## src/rtl/toothless_pkg.sv

```systemverilog
// ---------------------------------------------------------------------------
// toothless_pkg
// Shared types and defaults for the instruction fetch unit.
//   fetch_state_e         : fetch state machine encoding (IDLE, RUN)
//   FETCH_FIFO_DEPTH      : default number of buffered instructions
//   FETCH_MAX_OUTSTANDING : default limit of granted-but-unanswered requests
//   FETCH_BOOT_ADDR       : default first fetch address after reset
// ---------------------------------------------------------------------------
package toothless_pkg;

  typedef enum logic {
    IDLE = 1'b0,
    RUN  = 1'b1
  } fetch_state_e;

  localparam int          FETCH_FIFO_DEPTH      = 4;
  localparam int          FETCH_MAX_OUTSTANDING = 2;
  localparam logic [31:0] FETCH_BOOT_ADDR       = 32'h0000_0000;

endpackage

```

## src/rtl/fetch_fifo.sv

```systemverilog
// ---------------------------------------------------------------------------
// fetch_fifo
// Synchronous FIFO with registered storage, synchronous flush and occupancy
// count. The head entry is always visible on head_data (no bypass path).
// Ports:
//   clk, rst_n   : clock, asynchronous active-low reset
//   flush        : empty the FIFO this cycle (wins over push/pop)
//   push         : write push_data at the tail
//   push_data    : data to write
//   pop          : remove the head entry
//   head_data    : current head entry
//   empty, full  : occupancy flags
//   count        : number of stored entries
// ---------------------------------------------------------------------------
module fetch_fifo #(
  parameter  int WIDTH = 8,
  parameter  int DEPTH = 4,
  localparam int PW    = (DEPTH > 1) ? $clog2(DEPTH) : 1,
  localparam int CW    = $clog2(DEPTH + 1)
) (
  input  logic             clk,
  input  logic             rst_n,
  input  logic             flush,
  input  logic             push,
  input  logic [WIDTH-1:0] push_data,
  input  logic             pop,
  output logic [WIDTH-1:0] head_data,
  output logic             empty,
  output logic             full,
  output logic [CW-1:0]    count
);

  logic [WIDTH-1:0] mem [DEPTH];
  logic [PW-1:0]    rd_ptr;
  logic [PW-1:0]    wr_ptr;
  logic             do_push;
  logic             do_pop;

  assign empty     = (count == '0);
  assign full      = (count == CW'(DEPTH));
  assign head_data = mem[rd_ptr];

  // A push into a full FIFO is accepted only when the head leaves in the
  // same cycle, so the count never exceeds DEPTH.
  assign do_pop  = pop & ~empty;
  assign do_push = push & (~full | do_pop);

  always_ff @(posedge clk or negedge rst_n) begin
    if (!rst_n) begin
      rd_ptr <= '0;
      wr_ptr <= '0;
      count  <= '0;
      for (int i = 0; i < DEPTH; i++) begin
        mem[i] <= '0;
      end
    end else if (flush) begin
      rd_ptr <= '0;
      wr_ptr <= '0;
      count  <= '0;
    end else begin
      if (do_push) begin
        mem[wr_ptr] <= push_data;
        wr_ptr      <= (wr_ptr == PW'(DEPTH - 1)) ? '0 : wr_ptr + PW'(1);
      end
      if (do_pop) begin
        rd_ptr <= (rd_ptr == PW'(DEPTH - 1)) ? '0 : rd_ptr + PW'(1);
      end
      count <= count + CW'(do_push) - CW'(do_pop);
    end
  end

endmodule

```

## src/rtl/instr_fetch_unit.sv

```systemverilog
// ---------------------------------------------------------------------------
// instr_fetch_unit
// Fetches sequential instruction words over a pipelined req/gnt/rvalid
// memory port, buffers them in a small FIFO and hands them to the
// fetch/decode/execute stage with a valid/ready handshake. A redirect
// flushes the buffer and discards every response still in flight.
// Optional feature macro: TOOTHLESS_FETCH_ERR_EN (adds mem_err_i and
// instr_err_o; an erroring response stops sequential fetch until redirect).
// Ports:
//   clk, rst_n                     : clock, asynchronous active-low reset
//   fetch_en_i                     : start / keep fetching
//   redirect_i, redirect_addr_i    : control transfer and its target
//   mem_req_o, mem_addr_o          : memory request and address
//   mem_gnt_i                      : request accepted this cycle
//   mem_rvalid_i, mem_rdata_i      : in-order memory response
//   instr_valid_o, instr_ready_i   : instruction handshake
//   instr_rdata_o, instr_addr_o    : head instruction and its address
//   busy_o                         : requests outstanding or buffer non-empty
// ---------------------------------------------------------------------------
module instr_fetch_unit
  import toothless_pkg::*;
#(
  parameter int                    ADDR_WIDTH      = 32,
  parameter int                    INSTR_WIDTH     = 32,
  parameter int                    FIFO_DEPTH      = FETCH_FIFO_DEPTH,
  parameter int                    MAX_OUTSTANDING = FETCH_MAX_OUTSTANDING,
  parameter logic [ADDR_WIDTH-1:0] BOOT_ADDR       = ADDR_WIDTH'(FETCH_BOOT_ADDR)
) (
  input  logic                   clk,
  input  logic                   rst_n,
  input  logic                   fetch_en_i,
  input  logic                   redirect_i,
  input  logic [ADDR_WIDTH-1:0]  redirect_addr_i,
  output logic                   mem_req_o,
  output logic [ADDR_WIDTH-1:0]  mem_addr_o,
  input  logic                   mem_gnt_i,
  input  logic                   mem_rvalid_i,
  input  logic [INSTR_WIDTH-1:0] mem_rdata_i,
  output logic                   instr_valid_o,
  input  logic                   instr_ready_i,
  output logic [INSTR_WIDTH-1:0] instr_rdata_o,
  output logic [ADDR_WIDTH-1:0]  instr_addr_o,
  output logic                   busy_o
`ifdef TOOTHLESS_FETCH_ERR_EN
  ,
  input  logic                   mem_err_i,
  output logic                   instr_err_o
`endif
);

`ifdef TOOTHLESS_FETCH_ERR_EN
  localparam int ERR_W = 1;
`else
  localparam int ERR_W = 0;
`endif
  localparam int EW  = ADDR_WIDTH + INSTR_WIDTH + ERR_W;
  localparam int FCW = $clog2(FIFO_DEPTH + 1);
  localparam int OCW = $clog2(MAX_OUTSTANDING + 1);

  fetch_state_e          state_q;
  fetch_state_e          state_d;
  logic [ADDR_WIDTH-1:0] fetch_addr;
  logic [ADDR_WIDTH-1:0] redirect_target;
  logic [OCW-1:0]        outstanding;
  logic [OCW-1:0]        discard;
  logic                  aq_empty;
  logic                  aq_full;
  logic [ADDR_WIDTH-1:0] rsp_addr;
  logic [FCW-1:0]        fifo_count;
  logic                  fifo_empty;
  logic                  fifo_full;
  logic [EW-1:0]         push_entry;
  logic [EW-1:0]         head_entry;
  logic                  grant;
  logic                  rsp_valid;
  logic                  keep_rsp;
  logic                  req_block;
  int                    space;

  // Targets are word aligned; masking (rather than slicing) keeps every
  // redirect address bit in use.
  assign redirect_target = redirect_addr_i & ~ADDR_WIDTH'(3);

  assign grant      = mem_req_o & mem_gnt_i;
  assign rsp_valid  = mem_rvalid_i & ~aq_empty;
  assign keep_rsp   = rsp_valid & (discard == '0) & ~redirect_i;
  assign mem_addr_o = fetch_addr;

  // Free buffer slots not yet promised to live in-flight responses.
  always_comb begin
    space = FIFO_DEPTH - int'(fifo_count) - int'(outstanding) + int'(discard);
  end

  // State register.
  always_ff @(posedge clk or negedge rst_n) begin
    if (!rst_n) begin
      state_q <= IDLE;
    end else begin
      state_q <= state_d;
    end
  end

  // Next state and request. An ungranted request keeps RUN alive so that
  // mem_req_o stays stable until the memory accepts it.
  always_comb begin
    state_d   = state_q;
    mem_req_o = 1'b0;
    case (state_q)
      IDLE: begin
        if (fetch_en_i) begin
          state_d = RUN;
        end
      end
      RUN: begin
        mem_req_o = (space > 0) && !aq_full && !fifo_full && !req_block;
        if (!fetch_en_i && !(mem_req_o && !mem_gnt_i)) begin
          state_d = IDLE;
        end
      end
      default: state_d = IDLE;
    endcase
  end

  // Fetch address: redirect overrides the sequential increment.
  always_ff @(posedge clk or negedge rst_n) begin
    if (!rst_n) begin
      fetch_addr <= BOOT_ADDR;
    end else if (redirect_i) begin
      fetch_addr <= redirect_target;
    end else if (grant) begin
      fetch_addr <= fetch_addr + ADDR_WIDTH'(4);
    end
  end

  // Every response still owed at a redirect (including one granted in the
  // redirect cycle) belongs to the abandoned path and is dropped.
  always_ff @(posedge clk or negedge rst_n) begin
    if (!rst_n) begin
      discard <= '0;
    end else if (redirect_i) begin
      discard <= outstanding + OCW'(grant) - OCW'(rsp_valid);
    end else if (rsp_valid && (discard != '0)) begin
      discard <= discard - OCW'(1);
    end
  end

`ifdef TOOTHLESS_FETCH_ERR_EN
  logic err_stop;

  // A faulting fetch halts sequential prefetch until the core redirects.
  always_ff @(posedge clk or negedge rst_n) begin
    if (!rst_n) begin
      err_stop <= 1'b0;
    end else if (redirect_i) begin
      err_stop <= 1'b0;
    end else if (keep_rsp && mem_err_i) begin
      err_stop <= 1'b1;
    end
  end

  assign req_block   = err_stop;
  assign push_entry  = {mem_err_i, rsp_addr, mem_rdata_i};
  assign instr_err_o = head_entry[EW-1];
`else
  assign req_block  = 1'b0;
  assign push_entry = {rsp_addr, mem_rdata_i};
`endif

  // Address queue: one entry per granted request, popped by every response
  // (kept or discarded), so its occupancy is the outstanding count.
  fetch_fifo #(
    .WIDTH (ADDR_WIDTH),
    .DEPTH (MAX_OUTSTANDING)
  ) u_addr_queue (
    .clk       (clk),
    .rst_n     (rst_n),
    .flush     (1'b0),
    .push      (grant),
    .push_data (fetch_addr),
    .pop       (rsp_valid),
    .head_data (rsp_addr),
    .empty     (aq_empty),
    .full      (aq_full),
    .count     (outstanding)
  );

  fetch_fifo #(
    .WIDTH (EW),
    .DEPTH (FIFO_DEPTH)
  ) u_instr_fifo (
    .clk       (clk),
    .rst_n     (rst_n),
    .flush     (redirect_i),
    .push      (keep_rsp),
    .push_data (push_entry),
    .pop       (instr_valid_o & instr_ready_i),
    .head_data (head_entry),
    .empty     (fifo_empty),
    .full      (fifo_full),
    .count     (fifo_count)
  );

  assign instr_valid_o = ~fifo_empty;
  assign instr_rdata_o = head_entry[INSTR_WIDTH-1:0];
  assign instr_addr_o  = head_entry[INSTR_WIDTH +: ADDR_WIDTH];
  assign busy_o        = ~aq_empty | ~fifo_empty;

endmodule

```

## config.mk

```make
export PLATFORM = asap7
export DESIGN_NAME = instr_fetch_unit
export DESIGN_NICKNAME = d
export VERILOG_FILES = /design/src/rtl/toothless_pkg.sv /design/src/rtl/fetch_fifo.sv /design/src/rtl/instr_fetch_unit.sv
export SDC_FILE = /design/constraint.sdc
export NUM_CORES = 1
export LEC_CHECK = 0
export BUFFER_PORTS_ARGS = -buffer_cell BUFx4_ASAP7_75t_R
export CORE_UTILIZATION = 55
export CORNER = WC
export CTS_CLUSTER_SIZE = 12
export DETAILED_ROUTE_END_ITERATION = 7
export HOLD_SLACK_MARGIN = 15.0
export PLACE_DENSITY = 0.76
export SLEW_MARGIN = 10
export SYNTH_ARGS = -nofsm -noshare
export SYNTH_HDL_FRONTEND = slang
export SYNTH_SLANG_ARGS = --single-unit
export TNS_END_PERCENT = 30
```

## constraint.sdc

```tcl
# times in ps, capacitances in fF
create_clock -name clk -period 655 [get_ports clk]
set_input_delay 98.25 -clock clk [delete_from_list [all_inputs] [get_ports clk]]
set_output_delay 98.25 -clock clk [all_outputs]
set_load 3 [all_outputs]
```

## asap7_excerpts/config.mk

```make
# Some lines of asap7/config.mk
# The design's config.mk overrides what is set with ?=.
export DONT_USE_CELLS          = *x1p*_ASAP7* *xp*_ASAP7*
export DONT_USE_CELLS          += SDF* ICG*
export MIN_ROUTING_LAYER       ?= M2
export MIN_CLK_ROUTING_LAYER   ?= M4
export MAX_ROUTING_LAYER       ?= M7
```

## asap7_excerpts/tech.lef

```lef
# Some lines of asap7/lef/asap7_tech_1x_201209.lef
LAYER M2
  TYPE ROUTING ;
  DIRECTION HORIZONTAL ;
  WIDTH 0.018 ;
  PITCH 0.045 0.036 ;
END M2
LAYER M3
  TYPE ROUTING ;
  DIRECTION VERTICAL ;
  PITCH 0.036 ;
  WIDTH 0.018 ;
END M3
LAYER M4
  TYPE ROUTING ;
  DIRECTION HORIZONTAL ;
  PITCH 0.048 ;
  WIDTH 0.024 ;
END M4
LAYER M5
  TYPE ROUTING ;
  DIRECTION VERTICAL ;
  PITCH 0.048 ;
  WIDTH 0.024 ;
END M5
LAYER M6
  TYPE ROUTING ;
  DIRECTION HORIZONTAL ;
  PITCH 0.064 ;
  WIDTH 0.032 ;
END M6
LAYER M7
  TYPE ROUTING ;
  DIRECTION VERTICAL ;
  PITCH 0.064 ;
  WIDTH 0.032 ;
  TYPE ROUTING ;
  DIRECTION VERTICAL ;
END M7
# Some lines of asap7/lef/asap7sc7p5t_28_R_1x_220121a.lef
SITE asap7sc7p5t
  CLASS CORE ;
  SIZE 0.054 BY 0.270 ;
END asap7sc7p5t
```

## asap7_excerpts/setRC.tcl

```tcl
# Some lines of asap7/setRC.tcl
# kohm/um and fF/um, for estimates until the routed wires are extracted.
set_layer_rc -layer M2 -resistance 4.62311E-02 -capacitance 1.84542E-01
set_layer_rc -layer M3 -resistance 3.63251E-02 -capacitance 1.53955E-01
set_layer_rc -layer M4 -resistance 2.03083E-02 -capacitance 1.89434E-01
set_layer_rc -layer M5 -resistance 1.93005E-02 -capacitance 1.71593E-01
set_layer_rc -layer M6 -resistance 1.18619E-02 -capacitance 1.76146E-01
set_layer_rc -layer M7 -resistance 1.25311E-02 -capacitance 1.47030E-01
set_wire_rc -signal -resistance 3.23151E-02 -capacitance 1.73323E-01
set_wire_rc -clock -resistance 5.13971E-02 -capacitance 1.44549E-01
```

## asap7_excerpts/cells.lib

```liberty
/* Excerpt of the cell library that the flow read, with its values unchanged. It holds, for a
   selection of cell families, the type with the most total area after synthesis (run 1). Some cells
   of the worst setup path after layout (run 1) are included. Delay tables are given for some arcs
   of that path, cut to the rows and columns near its slews and loads. Of an arc's conditions, only
   those that set its delay on the path are kept. Further tables are examples, with their first few
   index points only. All files have the units and conditions of the first. Everything else is left
   out. */
/* asap7/lib/NLDM/asap7sc7p5t_AO_RVT_SS_nldm_211120.lib.gz */
library (asap7sc7p5t_AO_RVT_SS_nldm_211120) {
  delay_model : table_lookup;
  capacitive_load_unit (1,ff);
  leakage_power_unit : "1pW";
  time_unit : "1ps";
  voltage_unit : "1V";
  nom_temperature : 100;
  nom_voltage : 0.63;
  operating_conditions (PVT_0P63V_100C) {
    process : 1;
    temperature : 100;
    voltage : 0.63;
  }
  lu_table_template (delay_template_7x7_x1) {
    variable_1 : input_net_transition;
    variable_2 : total_output_net_capacitance;
  }
  cell (AO21x1_ASAP7_75t_R) {
    area : 0.08748;
    leakage_power () {
      value : 1595.57;
    }
    pin (Y) {
      direction : output;
      function : "(A1 * A2) + (B)";
      timing () {
        related_pin : "B";
        timing_sense : positive_unate;
        timing_type : combinational;
        when : "(!A1 * A2)";
        cell_fall (delay_template_7x7_x1) {
          index_1 ("20, 40");
          index_2 ("0.72, 1.44");
          values ( \
            "34.9007, 39.5338", \
            "39.6074, 44.2429" \
          );
        }
      }
    }
    pin (A1) {
      direction : input;
      capacitance : 0.514506;
    }
    pin (A2) {
      direction : input;
      capacitance : 0.528252;
    }
    pin (B) {
      direction : input;
      capacitance : 0.529141;
    }
  }
}
/* asap7/lib/NLDM/asap7sc7p5t_INVBUF_RVT_SS_nldm_220122.lib.gz */
library (asap7sc7p5t_INVBUF_RVT_SS_nldm_211120) {
  lu_table_template (delay_template_7x7_x1) {
    variable_1 : input_net_transition;
    variable_2 : total_output_net_capacitance;
  }
  cell (BUFx4_ASAP7_75t_R) {
    area : 0.10206;
    pin (Y) {
      direction : output;
      function : "A";
      timing () {
        related_pin : "A";
        timing_sense : positive_unate;
        timing_type : combinational;
        cell_fall (delay_template_7x7_x1) {
          index_1 ("20, 40");
          index_2 ("2.88, 5.76");
          values ( \
            "44.8485, 50.4083", \
            "52.3152, 57.8161" \
          );
        }
      }
    }
    pin (A) {
      direction : input;
      capacitance : 0.511385;
    }
  }
  cell (BUFx5_ASAP7_75t_R) {
    area : 0.11664;
    pin (Y) {
      direction : output;
      function : "A";
      timing () {
        related_pin : "A";
        timing_sense : positive_unate;
        timing_type : combinational;
        cell_rise (delay_template_7x7_x1) {
          index_1 ("40, 80, 160");
          index_2 ("23.04, 46.08");
          values ( \
            "69.5564, 99.6593", \
            "82.1981, 112.096", \
            "99.8449, 129.812" \
          );
        }
      }
    }
    pin (A) {
      direction : input;
      capacitance : 0.587514;
    }
  }
}
/* asap7/lib/NLDM/asap7sc7p5t_OA_RVT_SS_nldm_211120.lib.gz */
library (asap7sc7p5t_OA_RVT_SS_nldm_211120) {
  lu_table_template (delay_template_7x7_x1) {
    variable_1 : input_net_transition;
    variable_2 : total_output_net_capacitance;
  }
  cell (OA211x2_ASAP7_75t_R) {
    area : 0.11664;
    pin (Y) {
      direction : output;
      function : "(A1 * B * C) + (A2 * B * C)";
      timing () {
        related_pin : "B";
        timing_sense : positive_unate;
        timing_type : combinational;
        when : "(A1 * A2 * C)";
        cell_fall (delay_template_7x7_x1) {
          index_1 ("20, 40");
          index_2 ("1.44, 2.88");
          values ( \
            "57.5715, 63.7942", \
            "64.5959, 70.8144" \
          );
        }
      }
    }
    pin (A1) {
      direction : input;
      capacitance : 0.452518;
    }
    pin (A2) {
      direction : input;
      capacitance : 0.481403;
    }
    pin (B) {
      direction : input;
      capacitance : 0.364942;
    }
    pin (C) {
      direction : input;
      capacitance : 0.375156;
    }
  }
}
/* asap7/lib/NLDM/asap7sc7p5t_SEQ_RVT_SS_nldm_220123.lib */
library (asap7sc7p5t_SEQ_RVT_SS_nldm_220123) {
  lu_table_template (delay_template_7x7) {
    variable_1 : input_net_transition;
    variable_2 : total_output_net_capacitance;
  }
  power_lut_template (passive_power_template_7x1) {
    variable_1 : input_transition_time;
  }
  cell (DFFASRHQNx1_ASAP7_75t_R) {
    area : 0.37908;
    leakage_power () {
      value : 4004.39;
    }
    pin (QN) {
      direction : output;
      function : "IQN";
      timing () {
        related_pin : "CLK";
        timing_sense : non_unate;
        timing_type : rising_edge;
        cell_rise (delay_template_7x7) {
          index_1 ("10, 20");
          index_2 ("2.88, 5.76");
          values ( \
            "98.8772, 121.191", \
            "102.605, 124.919" \
          );
        }
      }
    }
    pin (CLK) {
      direction : input;
      capacitance : 0.433982;
      internal_power () {
        when : "(!D * !RESETN * !SETN * !QN)";
        rise_power (passive_power_template_7x1) {
          index_1 ("5, 10, 20");
          values ( \
            "0.212268, 0.210696, 0.208206" \
          );
        }
      }
    }
    pin (D) {
      direction : input;
      capacitance : 0.527811;
    }
    pin (RESETN) {
      direction : input;
      capacitance : 0.704025;
    }
    pin (SETN) {
      direction : input;
      capacitance : 1.02641;
    }
    ff (IQN,IQNN) {
      clear : "!SETN";
      clocked_on : "CLK";
      next_state : "!D";
      preset : "!RESETN";
    }
  }
}
/* asap7/lib/NLDM/asap7sc7p5t_SIMPLE_RVT_SS_nldm_211120.lib.gz */
library (asap7sc7p5t_SIMPLE_RVT_SS_nldm_211120) {
  lu_table_template (delay_template_7x7_x1) {
    variable_1 : input_net_transition;
    variable_2 : total_output_net_capacitance;
  }
  cell (NAND2x1_ASAP7_75t_R) {
    area : 0.08748;
    pin (Y) {
      direction : output;
      function : "(!A) + (!B)";
      timing () {
        related_pin : "A";
        timing_sense : negative_unate;
        timing_type : combinational;
        cell_fall (delay_template_7x7_x1) {
          index_1 ("160, 320");
          index_2 ("0.72, 1.44");
          values ( \
            "28.8695, 36.6375", \
            "33.6787, 45.0014" \
          );
        }
      }
    }
    pin (A) {
      direction : input;
      capacitance : 0.924899;
    }
    pin (B) {
      direction : input;
      capacitance : 0.924444;
    }
  }
  cell (NOR2x1_ASAP7_75t_R) {
    area : 0.08748;
    leakage_power () {
      value : 1352.53;
    }
    pin (Y) {
      direction : output;
      function : "(!A * !B)";
    }
    pin (A) {
      direction : input;
      capacitance : 0.940205;
    }
    pin (B) {
      direction : input;
      capacitance : 0.955654;
    }
  }
}
```

# --- Cells and area after synthesis (run 1), for the excerpt's cell types ---
synth_cell_usage:
  columns: ["cell_type", "count", "total_area_um2"]
  rows:
  - ["DFFASRHQNx1", 352, 133.436]
  - ["AO21x1", 339, 29.656]
  - ["NOR2x1", 261, 22.832]
  - ["NAND2x1", 133, 11.635]
  - ["OA211x2", 66, 7.698]
  - ["other types (24)", 670, 57.387]
  - ["total", 1821, 262.644]

# --- Cell delays on the worst setup path of the routed design (run 1) ---
# Extracted parasitics: loads include the wires, and delays are computed at the effective capacitance, not at the whole load.
layout_path_start:
  kind: "reg2out"
  launch_clk_at_ps: 125.5
layout_arcs:
  columns: ["cell_type", "arc", "edges", "wire_delay_in_ps", "input_slew_ps", "fanout", "load_fF", "arc_delay_ps"]
  rows:
  - ["DFFASRHQNx1", "CLK -> QN", "rise -> rise", 0.0, 16.3, 4, 4.67, 115.0]
  - ["BUFx5", "A -> Y", "rise -> rise", 0.1, 89.6, 55, 44.38, 98.7]
  - ["NAND2x1", "A -> Y", "rise -> fall", 34.0, 179.8, 1, 0.46, 26.5]
  - ["OA211x2", "B -> Y", "fall -> fall", 0.0, 29.7, 1, 0.59, 57.3]
  - ["AO21x1", "B -> Y", "fall -> fall", 0.0, 22.6, 1, 1.22, 38.7]
  - ["BUFx4", "A -> Y", "fall -> fall", 0.2, 23.2, 1, 3.14, 46.5]
layout_capture:
  arrival_time_ps: 542.8
  required_ps: 556.8
  path_slack_ps: 13.9

==> results.yml, run 1 <==
layout:
  finish.utilization: 0.655
  drive_above_1_share: 0.251
  multi_input_area_um2: 113
  diodes: 0
  area_growth_pct: 17.5
  regArea_um2: 133
  n_fill_cell: 2442
  layoutNonFillerInstCount: 2482
  fin_area_um2: 309
  fin_nets: 2392
route:
  wl_m3_um: 2510
  first_pass_iters: 4
  detail_route.wl_per_cell_um: 2.08
  via_per_inst: 7.16
  drt-total-wl_um: 5170
  wl_m4_um: 621
  drt_iter0_drc: 392
  ant_nets: 0
  topRoutingLayerUsed: "M5"
  vias: 17800
  drcViolationCount: 0
  drt-m2-wl_um: 1940
synth:
  ys_ff_latch: 352
  ys_seq_area_frac: 0.508
  synth_top_cell_area_share: 0.508
  synth_top_area_cell: "DFFASRHQNx1"
  ys_types: 29
  synth_area_per_cell_um2: 0.144
  synth_area_leaders: "DFFASRHQNx1, AO21x1, NOR2x1"
  yosysWarnings: 1
  synth_cells: 1821
  synthesis.area_um2: 263
place:
  place.gp.congestion: 0.535
  placed_area_um2: 294
  portBuffers: 163
  dp.cells: 2405
  dp_hpwl_um: 3350
  place_ws_ps: 44.2
global_route:
  track_usage: 0.110
  grt_pass1_vias: 16500
  grt_pass1_wl_um: 8330
  overflow: 0
  grt_max_degree: 84
flow_run:
  maxCapViolCount: 0
floorplan:
  die_area_um2: 569
  start_util: 0.557
  ios: 170
  core_um2: 471
  fp.dieW_um: 23.9
  row_count: 80
  die_height_um: 23.9
power_and_ir_drop:
  p_leak_nw: 3150
  p_sw_mw: 0.627
  swShare: 0.321
  seqPwrFrac: 0.390
  finalPower_mw: 1.95
  pwr-share-comb: 0.372
  internal_power_mw: 1.32
  pwr-share-clk: 0.237
  powerDensity_mw_per_mm2: 6320
  peakVddDrop_mv: 4.87
cts:
  clkTransAtPathRegs_ps: 17
  cts.sinks: 352
  cts-buffers-inserted: 35
  clk_latency_ps: 127
  cts-root-buf: "BUFx8"
  cts_setup_buffers: 0
  cts-htree-levels: 2
  cts_max_path_buffers: 3
  cts_tree: "built"
timing:
  hold_ws_ps: 21.2
  grt_setup_unrepaired: "true"
  fin_setup_tns_ps: 0
  setup_viol: 0
  relSlewSlack: 0.290
  period_share: 0.979
  slew_violations: 0
  min_period_ps: 641
  setup_ws_ps: 13.9
  clock_skew_ps: 11.4
  fmax_ghz: 1.56
  hold_viol: 0
  worstMarginPinSlew_ps: 227
setup_path:
  path_max_fanout: 55
  ff2ff_setup_slack_ps: 33
  cp-start-kind: "register"
  timing.rr.end: "mem_addr_o[11]"
  worst_setup_path_end_kind: "output port"
  required_ps: 557
  r2r-start: "u_instr_fifo.count[1]"
  slowest_delay_ps: 115
  crit_path_top_delay_cell: "DFFASRHQNx1"
  path_class: "reg -> out"
  reg2regPathDepth: 9
  crit_arrival_ps: 543
  worstPathCellList: "BUFx5 > NAND2x1 > OA211x2 > AO21x1 > BUFx4"
outcome:
  status: "finished clean"
min_path:
  hold_path.class: "in -> async"
-- placed cells by master (no fill, tap or decap), drive strengths merged --
cell       netlist  layout
DFFASRHQN      352     352
TIEHI            1     352
AO21           340     340
BUF            144     290
NOR2           261     261
INV            137     137
NAND2          133     133
OA21            96      96
OR2             69      69
OA211           66      66
OAI21           64      64
OR3             51      51
AND2            28      28
XNOR2           28      28
OR4             18      18
AND3             8       8
OR5              8       8
TIELO            1       4
AOI21            3       3
AOI211           3       3
AO22             3       3
AND5             2       2
AO211            2       2
AND4             2       2
OA221            1       1
CKINVDC          0       1
-- sequential cells by signal, summed over array words and instances, names as in the netlist --
| register | count |
|---|---|
| u_addr_queue.mem | 60 |
| u_addr_queue.count | 2 |
| u_instr_fifo.rd_ptr | 2 |
| mem_addr_o | 30 |
| u_instr_fifo.mem | 248 |
| u_addr_queue.wr_ptr | 1 |
| u_instr_fifo.count | 3 |
| u_addr_queue.rd_ptr | 1 |
| state_q | 1 |
| discard | 2 |
| u_instr_fifo.wr_ptr | 2 |
-- power groups by stage --
stage | Sequential, mW | Clock (mW) | Combinational (mW)
after detailed placement | 0.768 | 0 | 0.724
after CTS | 0.762 | 0.467 | 0.729
after global placement | 0.765 | 0 | 0.716
after floorplan | 0.753 | 0 | 0.552
final | 0.762 | 0.463 | 0.727
after global routing | 0.770 | 0.484 | 0.766
-- synthesized netlist by cell type --
cell and instances:
BUFx2 143, AND4x1 2, TIELOx1 1, DFFASRHQNx1 352, XNOR2x2 25, AND5x1 2
INVx1 137, TIEHIx1 1, OA211x2 66, OR2x2 69, OR5x1 8, NAND2x1 133
NOR2x1 261, AO21x1 339, AND3x1 8, OA221x2 1, XNOR2x1 3, AO22x2 1
OR4x1 18, OAI21x1 64, AO21x2 1, OA21x2 96, AOI21x1 3, AND2x2 28
BUFx6f 1, AO211x2 2, AOI211x1 3, AO22x1 2, OR3x1 51
-- worst max-delay path: cells and delay by family (launching register included) --
| family | cells | cell delay, ps |
|---|---|---|
| AO/OA/AOI/OAI | 2 | 96 |
| flip-flops | 1 | 115 |
| AND/OR/NAND/NOR | 1 | 26 |
| buffers and inverters | 2 | 145 |
-- worst max-delay path by stage --
stage / from / endpoint / slack, ps / cells past startpoint
floorplan: mem_addr_o[2] / mem_addr_o[30] / 12 / 8
global placement: u_instr_fifo.count[1] / mem_addr_o[11] / 48 / 9
detailed placement: u_instr_fifo.count[1] / mem_addr_o[11] / 44 / 9
CTS: u_instr_fifo.rd_ptr[0] / instr_rdata_o[29] / 0.8 / 5
global route: u_instr_fifo.rd_ptr[0] / instr_addr_o[10] / 2 / 5
finish: u_instr_fifo.rd_ptr[0] / instr_rdata_o[9] / 14 / 5
-- routing by layer --
layer / track usage / vias up
M1: - / 6600
M2: 0.278 / 9921
M3: 0.220 / 1115
M4: 0.0271 / 124
M5: 0.0190 / 0
M6: 0 / 0
M7: 0 / -
-- cell type report --
cell class | count | area share
flip-flops and latches | 352 | 0.432
multi-input cells | 1186 | 0.365
repair buffers | 253 | 0.0808
tie cells | 356 | 0.0504
clock buffers | 37 | 0.0361
inverters | 137 | 0.0196
well taps | 160 | 0.0151
clock inverters | 1 | 0.00104
-- logic make-up (layout without fill, tap and decap cells) --
logic type | Yosys count | in the layout | synth area share
other cells | 2 | 356 | 0.000333
compound gates | 578 | 578 | 0.216
flops | 352 | 352 | 0.508
simple gates | 580 | 580 | 0.195
xor+xnor | 28 | 28 | 0.0173
buf+inv | 281 | 428 | 0.0631
-- timing repair --
item,4_1_cts,5_1_grt
cloned,0,0
endpoints found under the hold margin,104,60
resized for setup,3,5
endpoints found under the setup margin,27,39
hold buffers,16,23
No activity file was read; power rests on OpenSTA's default activity.
==> run 2, diff against run 1 <==
--- a/config.mk
+++ b/config.mk
@@ -6,12 +6,14 @@
 export NUM_CORES = 1
 export LEC_CHECK = 0
 export BUFFER_PORTS_ARGS = -buffer_cell BUFx4_ASAP7_75t_R
+export CORE_ASPECT_RATIO = 1.4
 export CORE_UTILIZATION = 55
 export CORNER = WC
 export CTS_CLUSTER_SIZE = 12
 export DETAILED_ROUTE_END_ITERATION = 7
 export HOLD_SLACK_MARGIN = 15.0
-export PLACE_DENSITY = 0.76
+export MAX_ROUTING_LAYER = M5
+export PLACE_DENSITY = 0.79
 export SLEW_MARGIN = 10
 export SYNTH_ARGS = -nofsm -noshare
 export SYNTH_HDL_FRONTEND = slang
==> run 2 against run 1 <==
Against the previous run:
- count of clock-buffer cells in the layout is 1 lower
- wire length is 2.5% lower
- cell count is 0.77% higher
- clock skew is 2.0 ps higher
- critical path depth stayed put
- maximum frequency is 0.43% higher
- worst hold slack worse by 0.18 ps
- utilization is 0.16 points lower
- critical endpoint is now instr_rdata_o[21]
- global-route usage is 3.2 points higher
- register-to-register slack worse by 3 ps
- design area hardly changed
- die area is 0.21% higher
==> results.yml, run 2 (same netlist as run 1, synthesis figures left out) <==
layout:
  multi_input_area_um2: 113
  finish.utilization: 0.653
  drive_above_1_share: 0.247
  layoutNonFillerInstCount: 2501
  regArea_um2: 133
  n_fill_cell: 2383
  layout_common_cells: "DFFASRHQNx1, TIEHIx1, AO21x1"
  largest_reg_flops: 248
  regMostFlops: "u_instr_fifo.mem"
  area_growth_pct: 17.5
  fin_area_um2: 309
  diodes: 0
  fin_nets: 2380
floorplan:
  die_height_um: 27.9
  row_count: 95
  fp.dieW_um: 20.5
  core_um2: 472
  die_area_um2: 570
  ios: 170
  start_util: 0.556
timing:
  fmax_ghz: 1.57
  slew_violations: 0
  worstMarginPinSlew_ps: 228
  clock_skew_ps: 13.3
  setup_ws_ps: 16.7
  setup_viol: 0
  period_share: 0.975
  min_period_ps: 638
  relSlewSlack: 0.288
  hold_viol: 0
  grt_setup_unrepaired: "true"
setup_path:
  worst_setup_path_end_kind: "output port"
  cp_num_cells: 5
  slowest_delay_ps: 125
  reg2regPathDepth: 8
  critPathTopFamily: "buffers and inverters"
  cp.buffers_inverters: 2
  cp-start-kind: "register"
  required_ps: 557
  crit_arrival_ps: 540
  path_max_fanout: 72
  crit_path_top_delay_cell: "DFFASRHQNx1"
  worstPathCellList: "BUFx8 > OR2x2 > OAI21x1 > AO21x1 > BUFx4"
  path_class: "reg -> out"
  ff2ff_setup_slack_ps: 30
route:
  drt-total-wl_um: 5050
  drcViolationCount: 0
  ant_nets: 0
  first_pass_iters: 4
  detail_route.wl_per_cell_um: 2.02
  drt_iter0_drc: 417
  via_per_inst: 6.98
  vias: 17500
power_and_ir_drop:
  p_sw_mw: 0.626
  powerDensity_mw_per_mm2: 6300
  swShare: 0.322
  p_leak_nw: 3120
  internal_power_mw: 1.32
  pwr-share-clk: 0.238
  seqPwrFrac: 0.392
  pwr-share-comb: 0.370
  peakVddDrop_mv: 2.15
cts:
  clk_latency_ps: 129
  cts-htree-levels: 2
  cts.sinks: 352
  cts_max_path_buffers: 3
  clkTransAtPathRegs_ps: 17
  cts_tree: "built"
  cts-buffers-inserted: 35
  cts-root-buf: "BUFx8"
min_path:
  hold_path.class: "in -> reg"
  whs_path_depth: 2
place:
  portBuffers: 163
  place_ws_ps: 46.7
  placed_area_um2: 294
  dp_hpwl_um: 3190
  dp.cells: 2425
  place.gp.congestion: 0.599
global_route:
  grt_pass1_wl_um: 8220
  overflow: 0
  grt_max_degree: 87
  track_usage: 0.142
  grt_pass1_vias: 16600
flow_run:
  maxCapViolCount: 0
outcome:
  status: "finished clean"
==> run 2: path summary, 6_finish.rpt <==
check                                       start               endpoint
max                        u_instr_fifo.rd_ptr[0]      instr_rdata_o[21]
min                                mem_rdata_i[0]  u_instr_fifo.mem[128]
max reg2reg                 u_addr_queue.count[1]   u_instr_fifo.mem[92]
min reg2reg                  u_addr_queue.mem[56]   u_addr_queue.mem[56]
max in group asynchronous                   rst_n   u_instr_fifo.mem[95]
min in group asynchronous                   rst_n   u_addr_queue.mem[26]
==> run 2: final cells by class <==
cell class / count / area share
multi-input cells: 1186 / 0.365
inverters: 137 / 0.0197
clock inverters: 3 / 0.00274
tie cells: 356 / 0.0504
repair buffers: 241 / 0.0772
clock buffers: 36 / 0.0350
well taps: 190 / 0.0179
flip-flops and latches: 352 / 0.432
==> run 2: layer usage <==
metal,wire length (um),vias to the layer above,GRT usage
M6,0,0,-
M5,102,0,0.0175
M2,1800,9772,0.257
M3,2630,1023,0.236
M4,518,89,0.0207
M7,0,-,-
M1,-,6577,-
==> run 2: worst register-to-register path, stage delays in order (launching register included) <==
cell and delay [ps]:
DFFASRHQNx1 135, NAND2x1 60, AND5x1 71, NAND2x1 38
INVx1 39, AND3x1 65, BUFx5 91, NOR2x1 68
AO21x1 39
==> run 2: through the flow <==
| stage | hold slack (ps) | setup TNS (ps) | power, mW |
|---|---|---|---|
| 2_1_floorplan | 70.0 | 0 | 1.31 |
| 3_3_place_gp | 104 | 0 | 1.47 |
| 3_5_place_dp | 105 | 0 | 1.48 |
| 5_1_grt | 15.1 | -4.08 | 2.01 |
| 4_1_cts | 15.0 | 0 | 1.95 |
| 6_report | 21.1 | 0 | 1.94 |
==> run 2: power by group through the flow <==
| stage | combinational (mW) | clock (mW) | sequential [mW] |
|---|---|---|---|
| 2_1_floorplan | 0.552 | 0 | 0.753 |
| 3_3_place_gp | 0.707 | 0 | 0.765 |
| 3_5_place_dp | 0.714 | 0 | 0.768 |
| 4_1_cts | 0.720 | 0.468 | 0.761 |
| 5_1_grt | 0.756 | 0.484 | 0.769 |
| 6_report | 0.719 | 0.463 | 0.762 |
==> run 2: what timing repair did <==
item	4_1_cts	5_1_grt
hold buffers	29	8
hold endpoints to repair	129	17
endpoints found under the setup margin	11	22
setup buffers	0	0
==> run 3, diff against run 2 <==
--- a/config.mk
+++ b/config.mk
@@ -7,6 +7,7 @@
 export LEC_CHECK = 0
 export BUFFER_PORTS_ARGS = -buffer_cell BUFx4_ASAP7_75t_R
 export CORE_ASPECT_RATIO = 1.4
+export CORE_MARGIN = 1.5
 export CORE_UTILIZATION = 55
 export CORNER = WC
 export CTS_CLUSTER_SIZE = 12
==> run 3 against run 2 <==
Against the previous run:
- clock power is essentially flat
- sequential share of layout area is essentially flat
- worst hold slack gained 0.41 ps
- flip-flop and latch count is the same
- non-clock buffer count shrank 5
- global-route usage shrank 1.0 points
- design area is essentially flat
- via count grew 0.15%
- utilization is essentially flat
- critical path depth grew 3
- wire length grew 2.8%
- total power is essentially flat
==> results.yml, run 3 (same netlist as run 1, synthesis figures left out) <==
global_route:
  grt_max_degree: 68
  overflow: 0
  track_usage: 0.132
  grt_pass1_wl_um: 8370
  grt_pass1_vias: 16500
setup_path:
  worstPathCellList: "NAND2x1 > NOR2x1 > OR5x1 > AO211x2 > BUFx2 > NOR2x1 > BUFx3 > OA21x2"
  path_max_fanout: 30
  crit_path_top_delay_cell: "DFFASRHQNx1"
  worst_setup_path_end_kind: "register"
  cp-start-kind: "register"
  crit_top_cell: "NOR2x1"
  required_ps: 739
  slowest_delay_ps: 131
  crit_arrival_ps: 726
  reg2regPathDepth: 8
  path_class: "reg -> reg"
  r2r-start: "u_instr_fifo.count[1]"
  timing.rr.end: "u_addr_queue.mem[7]"
  ff2ff_setup_slack_ps: 13
flow_run:
  maxCapViolCount: 0
layout:
  diodes: 0
  area_growth_pct: 17.5
  fin_nets: 2375
  drive_above_1_share: 0.245
  n_fill_cell: 2430
  layout_common_cells: "DFFASRHQNx1, TIEHIx1, AO21x1"
  regMostFlops: "u_instr_fifo.mem"
  largest_reg_flops: 248
route:
  wl_m4_um: 521
  drt-total-wl_um: 5190
  detail_route.wl_per_cell_um: 2.08
  drt_iter0_drc: 288
  vias: 17500
  drt-m2-wl_um: 1870
  drcViolationCount: 0
  first_pass_iters: 4
  via_per_inst: 7.01
  wl_m3_um: 2680
  ant_nets: 0
timing:
  min_period_ps: 642
  worstMarginPinSlew_ps: 236
  setup_viol: 0
  hold_viol: 0
  fmax_ghz: 1.56
  clock_skew_ps: 11.5
  period_share: 0.980
  fin_setup_tns_ps: 0
  setup_ws_ps: 13.0
  slew_violations: 0
  grt_setup_unrepaired: "false"
  relSlewSlack: 0.264
floorplan:
  die_area_um2: 619
  die_height_um: 28.9
  core_um2: 472
  row_count: 95
  ios: 170
  fp.dieW_um: 21.5
  start_util: 0.556
cts:
  clk_latency_ps: 125
  clkTransAtPathRegs_ps: 17
  cts_max_path_buffers: 3
  cts-buffers-inserted: 35
  cts_tree: "built"
  cts.sinks: 352
  cts-root-buf: "BUFx8"
  cts-htree-levels: 2
outcome:
  status: "finished clean"
min_path:
  whs_path_depth: 3
  hold_path.class: "in -> reg"
  hp-start: "mem_gnt_i"
  hold_end: "state_q"
power_and_ir_drop:
  peakVddDrop_mv: 2.03
  powerDensity_mw_per_mm2: 6290
  p_leak_nw: 3160
  finalPower_mw: 1.94
place:
  place.gp.congestion: 0.603
  dp_hpwl_um: 3430
  portBuffers: 163
  place_ws_ps: 33.5
-- run 3: changes by cell type in the layout (fill, tap and decap cells not counted), sizes merged --
| cell | change |
|---|---|
| BUF | -4 |
| CKINVDC | -1 |
| INV | -1 |
-- run 3: report_power, final --
part	internal, mW	switching [mW]	total (mW)
sequential	0.662	0.0981	0.761
combinational	0.377	0.341	0.720
clock	0.281	0.181	0.462
-- run 3: layout make-up --
type | instances | area (um^2) | area share
Clock buffer | 37 | 11.1 | 0.0361
Timing Repair Buffer | 236 | 23.9 | 0.0775
Inverter | 137 | 6.07 | 0.0197
Clock inverter | 1 | 0.321 | 0.00104
Tap cell | 190 | 5.54 | 0.0180
Tie cell | 356 | 15.6 | 0.0505
Sequential cell | 352 | 133 | 0.432
Multi-Input combinational cell | 1186 | 113 | 0.365
-- run 3: worst max path at each step --
stage | startpoint | to | slack (ps) | depth (start not counted)
floorplan | mem_addr_o[2] | mem_addr_o[30] | 12 | 8
global placement | u_instr_fifo.count[1] | u_addr_queue.mem[26] | 37 | 8
detailed placement | u_instr_fifo.count[1] | u_addr_queue.mem[26] | 33 | 8
CTS | u_instr_fifo.rd_ptr[0] | instr_rdata_o[29] | 14 | 5
global route | u_instr_fifo.count[1] | u_addr_queue.mem[7] | 0.6 | 8
finish | u_instr_fifo.count[1] | u_addr_queue.mem[7] | 13 | 8
-- run 3: per-layer routing --
| layer | global-route usage | up-vias | share of wire |
|---|---|---|---|
| M1 | - | 6567 | - |
| M2 | 0.239 | 9728 | 0.36 |
| M3 | 0.215 | 1084 | 0.52 |
| M4 | 0.0207 | 108 | 0.10 |
| M5 | 0.0175 | 0 | 0.022 |
| M6 | - | 0 | 0 |
| M7 | - | - | 0 |
-- run 3: worst max-delay path: cells and delay by family (launching register included) --
family	cells	cell delay [ps]
DFF	1	131
AOI/OAI and AO/OA	2	128
buffers and inverters	2	143
and+or+nand+nor	4	185
-- run 3: repair_timing --
action                     in CTS  in global routing
setup buffers                   0                  2
hold buffers                   11                  4
hold endpoints to repair       92                  6
setup endpoints to repair       0                  1
-- run 3: through the flow --
stage | instances | util | cell area, um^2 | hold WS [ps]
3_3_place_gp | 2440 | 0.626 | 296 | 104
6_report | 2495 | 0.653 | 309 | 21.5
3_5_place_dp | 2440 | 0.626 | 296 | 104
4_1_cts | 2489 | 0.652 | 308 | 15.4
5_1_grt | 2495 | 0.653 | 309 | 15.1
2_1_floorplan | 2175 | - | 278 | 70.0
